File: src/rtl/if_prefetch_ahb.sv
// Instruction prefetch unit: single-outstanding AHB-Lite read master feeding a small
// instruction FIFO, with redirect flush and a halt on bus error.
module if_prefetch_ahb #(
  parameter logic [31:0] RESET_PC = 32'h0000_0000,
  parameter int          DEPTH    = 4
) (
  input  logic        clk,
  input  logic        reset,
  input  logic        if_en,
  input  logic        redirect,
  input  logic [31:0] redirect_pc,
  output logic [31:0] haddr,
  output logic [1:0]  htrans,
  output logic [2:0]  hsize,
  output logic        hwrite,
  input  logic        hready,
  input  logic [31:0] hrdata,
  input  logic        hresp,
  output logic        instr_valid,
  output logic [31:0] instr,
  output logic [31:0] instr_pc,
  output logic [31:0] pc_new,
  output logic        instr_fault
);

  localparam int PW = $clog2(DEPTH);
  localparam int CW = $clog2(DEPTH + 1);
  localparam logic [CW-1:0] FULL = CW'(DEPTH);
  localparam logic [1:0] TRANS_IDLE   = 2'b00;
  localparam logic [1:0] TRANS_NONSEQ = 2'b10;

  typedef enum logic [1:0] {IDLE, ADDR, DATA, HALT} state_t;

  state_t        state_reg, state_next;
  logic [31:0]   fetch_pc_reg, fetch_pc_next;
  logic [31:0]   addr_reg, addr_next;
  logic [31:0]   beat_pc_reg, beat_pc_next;
  logic          discard_reg, discard_next;
  logic [CW-1:0] count_reg;
  logic [PW-1:0] wr_ptr_reg, rd_ptr_reg;

  logic [31:0]   pc_mem    [DEPTH];
  logic [31:0]   data_mem  [DEPTH];
  logic          fault_mem [DEPTH];

  logic          push, pop, push_fault;
  logic [31:0]   push_data;
  logic [31:0]   redirect_target;

  assign redirect_target = redirect_pc & 32'hFFFF_FFFC;
  assign hsize  = 3'b010;
  assign hwrite = 1'b0;
  // haddr comes from its own register so a redirect during a stalled address
  // phase cannot disturb the address the slave is still sampling.
  assign haddr  = addr_reg;

  assign instr_valid = (count_reg != '0);
  assign pop         = if_en && instr_valid;
  assign instr       = instr_valid ? data_mem[rd_ptr_reg]  : 32'h0;
  assign instr_pc    = instr_valid ? pc_mem[rd_ptr_reg]    : 32'h0;
  assign instr_fault = instr_valid ? fault_mem[rd_ptr_reg] : 1'b0;
  assign pc_new      = instr_pc + 32'd4;

  always_comb begin
    state_next    = state_reg;
    fetch_pc_next = fetch_pc_reg;
    addr_next     = addr_reg;
    beat_pc_next  = beat_pc_reg;
    discard_next  = discard_reg;
    push          = 1'b0;
    push_fault    = 1'b0;
    push_data     = hrdata;
    htrans        = TRANS_IDLE;
    case (state_reg)
      IDLE: begin
        if (!redirect && count_reg != FULL) begin
          state_next = ADDR;
          addr_next  = fetch_pc_reg;
        end
      end
      ADDR: begin
        htrans = TRANS_NONSEQ;
        if (hready) begin
          beat_pc_next = addr_reg;
          state_next   = DATA;
          if (!discard_reg) fetch_pc_next = fetch_pc_reg + 32'd4;
        end
      end
      DATA: begin
        if (hready) begin
          discard_next = 1'b0;
          state_next   = IDLE;
          if (!discard_reg && !redirect) begin
            push = 1'b1;
            if (hresp) begin
              push_data  = 32'h0000_0013;
              push_fault = 1'b1;
              state_next = HALT;
            end
          end
        end
      end
      default: ;
    endcase
    // A redirect always wins the next fetch address; a beat still on the bus is
    // tagged so its response is dropped when it finally completes.
    if (redirect) begin
      fetch_pc_next = redirect_target;
      if (state_reg == HALT) state_next = IDLE;
      if (state_reg == ADDR || (state_reg == DATA && !hready)) discard_next = 1'b1;
    end
  end

  always_ff @(posedge clk or negedge reset) begin
    if (!reset) begin
      state_reg    <= IDLE;
      fetch_pc_reg <= RESET_PC;
      addr_reg     <= RESET_PC;
      beat_pc_reg  <= 32'h0;
      discard_reg  <= 1'b0;
      count_reg    <= '0;
      wr_ptr_reg   <= '0;
      rd_ptr_reg   <= '0;
    end else begin
      state_reg    <= state_next;
      fetch_pc_reg <= fetch_pc_next;
      addr_reg     <= addr_next;
      beat_pc_reg  <= beat_pc_next;
      discard_reg  <= discard_next;
      if (redirect) begin
        count_reg  <= '0;
        wr_ptr_reg <= '0;
        rd_ptr_reg <= '0;
      end else begin
        if (push) wr_ptr_reg <= wr_ptr_reg + 1'b1;
        if (pop)  rd_ptr_reg <= rd_ptr_reg + 1'b1;
        if (push && !pop)      count_reg <= count_reg + 1'b1;
        else if (!push && pop) count_reg <= count_reg - 1'b1;
      end
    end
  end

  always_ff @(posedge clk) begin
    if (push) begin
      pc_mem[wr_ptr_reg]    <= beat_pc_reg;
      data_mem[wr_ptr_reg]  <= push_data;
      fault_mem[wr_ptr_reg] <= push_fault;
    end
  end

endmodule

File: config.mk
export PLATFORM = asap7
export DESIGN_NAME = if_prefetch_ahb
export DESIGN_NICKNAME = d
export VERILOG_FILES = /design/src/rtl/if_prefetch_ahb.sv
export SDC_FILE = /design/constraint.sdc
export NUM_CORES = 1
export LEC_CHECK = 0
export BUFFER_PORTS_ARGS = -buffer_cell BUFx2_ASAP7_75t_R
export CAP_MARGIN = 15
export CORE_UTILIZATION = 39
export CORNER = BC
export DETAILED_ROUTE_END_ITERATION = 10
export PLACE_DENSITY = 0.66
export SYNTH_ARGS = -nofsm -noshare
export SYNTH_HDL_FRONTEND = slang
export SYNTH_SLANG_ARGS = --single-unit
File: constraint.sdc
# times in ps, capacitances in fF
create_clock -name clk -period 370 [get_ports clk]
set_input_delay 74 -clock clk [delete_from_list [all_inputs] [get_ports clk]]
set_output_delay 74 -clock clk [all_outputs]
set_load 0.5 [all_outputs]
Yosys cells after proc, flatten, opt, wreduce, memory -nomap -nowiden:

Memory sizes are Yosys's and may differ from the RTL's.
Index checks and enable logic that the tools add are counted.
Widths: inputs -> output; s select.

* memories: 3
* input bits: 70
* word-level logic and storage cells: 84
* bits in writable memories: 260
* latch bits: 0
* register bits after elaboration: 106
* bits in read-only memories: 0

* bitwise gates (word level): 0
* $add $sub $neg: 6
* div/mod/pow operators: 0
* reduce and logical (&&, ||, !) cells: 22
* equal/unequal tests: 5
* shift operators: 0
* $mul: 0
* multiplexer cells: 40
* order comparisons: 0

Memories
* data_mem: depth 4, bits a word 32, rd ports 1, clocked after memory_dff 0, write ports 1, line 43 `logic [31:0] data_mem [DEPTH];`
* pc_mem: depth 4, bits a word 32, rd ports 1, clocked after memory_dff 0, write ports 1, line 42 `logic [31:0] pc_mem [DEPTH];`
* fault_mem: depth 4, bits a word 1, rd ports 1, clocked after memory_dff 0, write ports 1, line 44 `logic fault_mem [DEPTH];`

Operator list (number)
* $mux 32: 10
* $add 32x3->32 const B: 2
* $mux 2: 12
* $mux 1: 14
* $mux 3: 3
* $reduce_bool 2->1: 4
* $logic_and 1x1->1: 6
* $pmux 2 s3: 1
* $reduce_bool 3->1: 2
* $logic_not 1->1: 5
* $add 2x1->2 const B: 2
* $eq 2x2->1 const B: 2
* $reduce_and 2->1: 2
* $add 3x1->3 const B: 1
* $ne 3x3->1 const B: 1
* $reduce_and 3->1: 1
* $sub 3x1->3 const B: 1
* $eq 2x1->1 const B: 1
* $logic_not 2->1: 1
* $ne 2x2->1 const B: 1
* $logic_or 1x1->1: 1

Logic depth before layout (Yosys ltp):

Gate-level depths: netlist (run 1).

* depth after elaboration: 10
* depth in mapped cells: 11

Worst setup path after synthesis (run 1):

Ideal clock, no wire load.

* path kind: register to output
* start point: register count_reg[1]
* end point: output port pc_new[29]
* slack: 30.1 ps
* arrival: 265.9 ps
* stages on the path, launching flop included: 11
* path buffers: 3
* cells stage by stage: DFFASRHQNx1 > AND3x1 > BUFx3 > INVx2 > BUFx3 > AO32x1 > BUFx2 > AND5x1 > AND4x1 > AND2x2 > OA21x2

* longest elaborated chain between the ends: 3

Ends and longest elaborated chain
* start: declaration: line 39 `logic [CW-1:0] count_reg;`
* start signal: assignment: line 137 `if (push && !pop) count_reg <= count_reg + 1'b1;`
* start signal: assignment: line 138 `else if (!push && pop) count_reg <= count_reg - 1'b1;`
* $reduce_bool 3->1: line 57 `assign instr_valid = (count_reg != '0);`
* $mux 32: line 60 `assign instr_pc = instr_valid ? pc_mem[rd_ptr_reg] : 32'h0;`
* $add 32x3->32: line 62 `assign pc_new = instr_pc + 32'd4;`
* end: declaration: line 22 `output logic [31:0] pc_new,`

No other way between the ends.

Worst setup path in the final report (run 1):

* start point: register rd_ptr_reg[0]
* end point: output port instr[8]

* longest elaborated chain between the ends: 2

Ends and longest elaborated chain
* start: declaration: line 40 `logic [PW-1:0] wr_ptr_reg, rd_ptr_reg;`
* start signal: assignment: line 136 `if (pop) rd_ptr_reg <= rd_ptr_reg + 1'b1;`
* $mem_v2 4x32
* $mux 32: line 59 `assign instr = instr_valid ? data_mem[rd_ptr_reg] : 32'h0;`
* end: declaration: line 20 `output logic [31:0] instr,`

No other way between the ends.

==> results.txt, run 1 <==
----------------------------------------------------
[Floorplanning]
  Starting Density ... 0.395
  Width of the chip ... 27.7 µm
  Rows ... 94
  Die outline area ... 765 µm²
  Height of the chip ... 27.7 µm
  Top-level port count ... 206
  Placeable core area ... 650 µm²

[Logic synthesis]
  Post-synthesis compound-gate area fraction ... 0.247
  Basic-gate share of the synthesized area counting and, or, nand and nor cells ... 0.228
  Sequential-to-total area share from yosys stat ... 0.434
  Asr flop ratio synth ... 0.284
  Cell count after synthesis ... 1957
  XOR/XNOR share of the synthesized area ... 0.0200
  Arithmetic-cell share of the synthesized area counting full adders, half adders and majority gates ... 0
  Cell area after technology mapping ... 257 µm²
  Ys Warns ... 1
  Number of synthesized register bits ... 352
  Average size of a mapped cell ... 0.131 µm²
  Top_reg_cell synth ... DFFHQNx1
  Distinct cell type count after synthesis ... 36
  Combinational family with the most area after synthesis ... compound AO/OA/AOI/OAI gates

[Detailed routing]
  DR DRC count ... 0
  Final wirelength ... 5810 µm
  Routed vias ... 17800
  Post-detailed-route via-to-cell ratio ... 7.20
  DRC violation total after the first TritonRoute iteration ... 373
  Number of iterations in the first detailed-routing pass ... 3
  Final routed wire length divided by cell count ... 2.35 µm
  Post-DRT Antenna Nets ... 0

[Clock network]
  Number of clock sinks ... 352
  Maximum count of clock buffers along a single path ... 3
  Number of H-tree levels ... 1
  Clk pin slew, worst setup/hold paths ... 15 ps
  TritonCTS clock tree ... done
  TritonCTS buffer count ... 20
  Insertion delay of the later-clocked pin in the worst-skew pair ... 72 ps
  CTS Root Buffer Type ... BUFx8

[Hold path]
  Start point of the worst min-delay path ... redirect_pc[13]
  Worst min-delay path endpoint ... fetch_pc_reg[13]$_DFFE_PN0P_
  Hold Crit Class ... in -> reg
  Number of stages on the worst hold path ... 2

[Setup path]
  Endpoint arrival time on the critical path ... 416 ps
  Critical-path cell with the highest stage delay ... NAND2x2
  Startpoint types ... flop
  Critical Path Max Stage Delay ... 54 ps
  Critical path type ... reg -> out
  Required arrival time at the worst endpoint ... 296 ps
  Max FO, Critical Path ... 134
  Crit end category ... primary output
  Minimum setup slack among reg-to-reg paths ... 65 ps
  Cell-by-cell trace of the critical path ... BUFx6f > BUFx8 > NAND2x2 > OA211x2 > OA21x2 > BUFx2
  Worst reg2reg path endpoint ... fetch_pc_reg[18]$_DFFE_PN0P_
  Crit Reg-Reg Startpoint ... fetch_pc_reg[5]$_DFFE_PN0P_
  Worst Reg2Reg Path Length in Cells ... 7

[Final layout]
  Antenna diode count ... 0
  Top library cells by usage in the layout, fill and taps aside ... 252 x DFFHQNx1, 230 x AND2x2, 182 x NAND2x1
  Top reg by flops ... data_mem
  Largest regs ... data_mem: 128 flops, pc_mem: 120 flops
  Filler cells ... 3250
  Most common cell after layout, fill and taps aside ... DFFHQNx1
  Post-synthesis to final-layout area growth ... 15.8%
  Fraction of layout cells with a size suffix above 1 ... 0.446
  Number of flip-flops in the largest register ... 128
  Number of nets in the finished design ... 2291

[STA]
  Worst slew slack as a fraction of its limit ... -0.435
  Max Clock Skew ... 8.24 ps
  Endpoints failing setup ... 59
  Post-layout minimum cycle time ... 490 ps
  Count of final max-slew check failures ... 69
  Total count of hold-check failures in the final report ... 0
  Highest Clock Rate ... 2.04 GHz
  Worst setup margin ... -120 ps
  Setup repair after global routing missed its margin ... yes
  Final period utilization ... 1.33
  Slew at the pin closest to its max-slew limit ... 459 ps
  Worst hold-check slack ... 12.9 ps

[Global route]
  Gr ovfl total ... 0
  Busiest metal layer after global routing ... M2
  Global router's overall resource usage ... 0.0889
  Maximum number of pins on one net before global-route repair ... 135
  GR M4 Demand/Resource ... 0.0211
  M2 Resource Use GR ... 0.226
  M3 Track Usage GR ... 0.173
  Wire length of the first global-routing pass ... 8830 µm
  Number of global-route vias before repair ... 16200

[Power and ir drop]
  Tot Pwr ... 4.90 mW
  Total leakage power ... 206 nW
  Worst-case vdd ir drop ... 5.35 mV
  Power density of the placed cells ... 16500 nW/µm²

[Placement]
  Number of port buffers ... 192
  Post-detailed-placement half-perimeter wirelength ... 3910 µm
  Place WS ... 13.7 ps
  Final GP Congestion ... 0.560

[Run]
  Reported max-cap violation count ... 0

[Status]
  Violated checks ... max-slew violations, negative setup slack
  Outcome ... complete, but fails checks

----------------------------------------------------
## cell type report
| class | instances | area (µm²) | area share |
|---|---|---|---|
| multi-input cells | 1294 | 133 | 0.446 |
| clock inverters | 9 | 1.02 | 0.00343 |
| tie cells | 111 | 4.86 | 0.0163 |
| inverters | 157 | 7.23 | 0.0243 |
| well taps | 236 | 6.88 | 0.0231 |
| repair buffers | 285 | 26.1 | 0.0879 |
| clock buffers | 27 | 7.22 | 0.0243 |
| flip-flops and latches | 352 | 111 | 0.375 |
## how the worst max path moves through the flow
stage                              startpoint    endpoint  slack (ps)  cells after the start
floorplan            count_reg[1]$_DFFE_PN0P_  pc_new[29]          30                     10
global route        rd_ptr_reg[0]$_DFFE_PN0P_    instr[8]        -102                      6
global placement    rd_ptr_reg[0]$_DFFE_PN0P_  pc_new[26]          16                     10
CTS                 rd_ptr_reg[0]$_DFFE_PN0P_  pc_new[31]         -43                     12
finish              rd_ptr_reg[0]$_DFFE_PN0P_    instr[8]        -120                      6
detailed placement  rd_ptr_reg[0]$_DFFE_PN0P_  pc_new[26]          14                     10
## worst max-delay path, delay by kind of cell, from the launching register on
kind / cells / cell delay, ps
simple gates: 1 / 54
buf+inv: 3 / 61
compound gates: 2 / 45
flops: 1 / 43
## cell usage after synthesis (all sizes together) (2+ instances only)
cell       count  area, µm²
OR3           28       2.45
AND4           9      0.919
AO211          4      0.933
OA33           2      0.292
AND3          23       2.01
OA211        120       14.0
INV          157       6.91
OAI21         14       1.63
OR5            3      0.350
AND5           4      0.467
AOI21         97       11.3
OA21         172       17.6
NAND2        244       21.3
AO21         170       14.9
BUF          152       11.2
NAND3          2      0.321
XOR2          16       2.57
OR4           10       1.02
AND2         235       20.6
NOR2          75       6.56
AO22           2      0.262
DFFASRHQN    100       37.9
AO32          12       1.40
AOI211         3      0.525
DFFHQN       252       73.5
OA22           2      0.292
OR2           28       2.45
XNOR2         16       2.57
## kinds of logic (layout without fill, tap and decap cells)
| logic type | count (synthesis) | count (layout) |
|---|---|---|
| AOI/OAI and AO/OA | 600 | 600 |
| xor gates and xnor gates | 32 | 32 |
| buffers and inverters | 309 | 478 |
| DFF | 352 | 352 |
| other | 2 | 111 |
| and+or+nand+nor | 662 | 662 |
## routing by layer
metal,wire [µm],up-vias
M1,-,6866
M5,143,0
M4,539,143
M3,2670,975
M2,2460,9799
M7,0,-
M6,0,0
## report_power, final
group | switching [mW] | internal [mW]
combinational | 0.688 | 0.911
clock | 0.532 | 0.563
sequential | 0.306 | 1.90
total | 1.53 | 3.37
## stage by stage
step	setup TNS, ps	cells	util	area [µm²]
after detailed placement	0	2396	0.427	277
after CTS	-781	2458	0.449	292
final	-2847	2471	0.458	297
after global routing	-2966	2471	0.458	297
after floorplan	0	2066	-	261
after global placement	0	2396	0.427	277
## repair_timing
item	CTS	global route
cloned	7	2
setup buffers	20	11
gates resized for setup	81	79
pin swaps	21	91
hold buffers	0	0
setup endpoints to repair	28	59
Note: power is estimated with default switching activity, not from simulation.
==> run 2, diff against run 1 <==
--- a/config.mk
+++ b/config.mk
@@ -11,6 +11,7 @@
 export CORNER = BC
 export DETAILED_ROUTE_END_ITERATION = 10
 export PLACE_DENSITY = 0.66
+export SKIP_CTS_REPAIR_TIMING = 1
 export SYNTH_ARGS = -nofsm -noshare
 export SYNTH_HDL_FRONTEND = slang
 export SYNTH_SLANG_ARGS = --single-unit
==> results.txt, run 2 (synthesized netlist as in run 1, its figures left out) <==
----------------------------------------------------
[STA]
  Setup repair after global routing missed its margin ... yes
  Setup_tns ... -1498 ps
  Endpoints failing setup ... 44
  Max Clock Skew ... 6.93 ps
  Slew at the pin closest to its max-slew limit ... 282 ps
  Post-layout minimum cycle time ... 417 ps
  Worst setup margin ... -47.4 ps
  Total count of hold-check failures in the final report ... 0
  Worst hold-check slack ... 13.7 ps
  Worst slew slack as a fraction of its limit ... 0.120
  Final period utilization ... 1.13
  Count of final max-slew check failures ... 0
  Highest Clock Rate ... 2.40 GHz

[Global route]
  Maximum number of pins on one net before global-route repair ... 135
  Global router's overall resource usage ... 0.0874
  M3 Track Usage GR ... 0.169
  Wire length of the first global-routing pass ... 8690 µm
  Gr ovfl total ... 0
  M2 Resource Use GR ... 0.224
  Number of global-route vias before repair ... 16000
  Busiest metal layer after global routing ... M2
  GR M4 Demand/Resource ... 0.0202

[Final layout]
  Number of flip-flops in the largest register ... 128
  Most common cell after layout, fill and taps aside ... DFFHQNx1
  Top reg by flops ... data_mem
  Post-synthesis to final-layout area growth ... 14.1%
  Filler cells ... 3238
  Fraction of layout cells with a size suffix above 1 ... 0.422
  Antenna diode count ... 0
  Top library cells by usage in the layout, fill and taps aside ... 252 x DFFHQNx1, 234 x NAND2x1, 233 x AND2x2
  Number of nets in the finished design ... 2288
  Largest regs ... data_mem: 128 flops, pc_mem: 120 flops

[Detailed routing]
  Post-DRT Antenna Nets ... 0
  DR DRC count ... 0
  Final routed wire length divided by cell count ... 2.35 µm
  DRC violation total after the first TritonRoute iteration ... 407
  Final wirelength ... 5800 µm
  Routed vias ... 17900
  Number of iterations in the first detailed-routing pass ... 5
  Post-detailed-route via-to-cell ratio ... 7.23

[Placement]
  Post-detailed-placement half-perimeter wirelength ... 3910 µm
  Number of port buffers ... 192
  Final GP Congestion ... 0.560

[Floorplanning]
  Rows ... 94
  Placeable core area ... 650 µm²
  Width of the chip ... 27.7 µm
  Die outline area ... 765 µm²
  Starting Density ... 0.395
  Top-level port count ... 206
  Height of the chip ... 27.7 µm

[Power and ir drop]
  Power density of the placed cells ... 16400 nW/µm²
  Total leakage power ... 201 nW
  Worst-case vdd ir drop ... 5.06 mV

[Setup path]
  Startpoint types ... flop
  Critical path type ... reg -> out
  Critical Path Max Stage Delay ... 50 ps
  Endpoint arrival time on the critical path ... 343 ps
  Cell-by-cell trace of the critical path ... BUFx3 > BUFx24 > NAND2x1 > OA211x2 > OA21x2 > BUFx2
  Required arrival time at the worst endpoint ... 296 ps
  Kind of cell with the highest combined delay on the critical path ... buffers and inverters
  Crit end category ... primary output
  Crit path buffers/inverters ... 3
  Max FO, Critical Path ... 67
  Critical-path cell with the highest stage delay ... DFFASRHQNx1

[Clock network]
  Clk pin slew, worst setup/hold paths ... 15 ps
  Maximum count of clock buffers along a single path ... 3
  Insertion delay of the later-clocked pin in the worst-skew pair ... 71 ps
  TritonCTS clock tree ... done
  CTS Root Buffer Type ... BUFx8
  TritonCTS buffer count ... 20
  Number of H-tree levels ... 1
  Number of clock sinks ... 352

[Status]
  Violated checks ... negative setup slack
  Outcome ... complete, but fails checks

[Run]
  Reported max-cap violation count ... 0

[Hold path]
  Hold Crit Class ... in -> reg

----------------------------------------------------
-- run 2: stage by stage --
stage                     total power, mW  cell area [µm²]  instances  setup slack (ps)  utilization
after floorplan                      3.37              261       2066              30.1            -
after global placement               3.69              277       2396              16.1        0.427
after detailed placement             3.71              277       2396              13.7        0.427
after CTS                            4.78              286       2432             -63.2        0.440
after global routing                 4.95              293       2468             -53.7        0.451
final                                4.81              293       2468             -47.4        0.451
-- run 2: power by group --
| part | internal (mW) | switching [mW] | total [mW] |
|---|---|---|---|
| Combinational | 0.861 | 0.673 | 1.53 |
| Sequential | 1.90 | 0.288 | 2.19 |
| Clock | 0.563 | 0.531 | 1.09 |
| Total | 3.32 | 1.49 | 4.81 |
-- run 2: layer usage --
metal | wire (µm) | vias up
M5 | 143 | 0
M3 | 2670 | 953
M7 | 0 | -
M2 | 2470 | 9896
M1 | - | 6860
M4 | 512 | 144
M6 | 0 | 0
-- run 2: worst paths after layout --
kind / from / endpoint / slack, ps / cells past startpoint
worst min-delay path: redirect_pc[13] / fetch_pc_reg[13]$_DFFE_PN0P_ / 14 / 2
min in group asynchronous: reset / fetch_pc_reg[18]$_DFFE_PN0P_ / 14 / 1
max in group asynchronous: reset / wr_ptr_reg[1]$_DFFE_PN0P_ / 275 / 2
worst min register to register: pc_mem[2][28]$_DFFE_PP_ / pc_mem[2][28]$_DFFE_PP_ / 35 / 1
worst max-delay path: rd_ptr_reg[0]$_DFFE_PN0P_ / instr[9] / -47 / 6
worst max register to register: fetch_pc_reg[5]$_DFFE_PN0P_ / fetch_pc_reg[18]$_DFFE_PN0P_ / 65 / 7
-- run 2: final cells by class --
class	instances	area, µm²	share of cell area
multi-input cells	1294	129	0.440
flip-flops and latches	352	111	0.380
repair buffers	282	25.5	0.0871
clock buffers	27	7.22	0.0246
inverters	157	6.98	0.0238
well taps	236	6.88	0.0235
tie cells	111	4.86	0.0166
clock inverters	9	1.02	0.00349
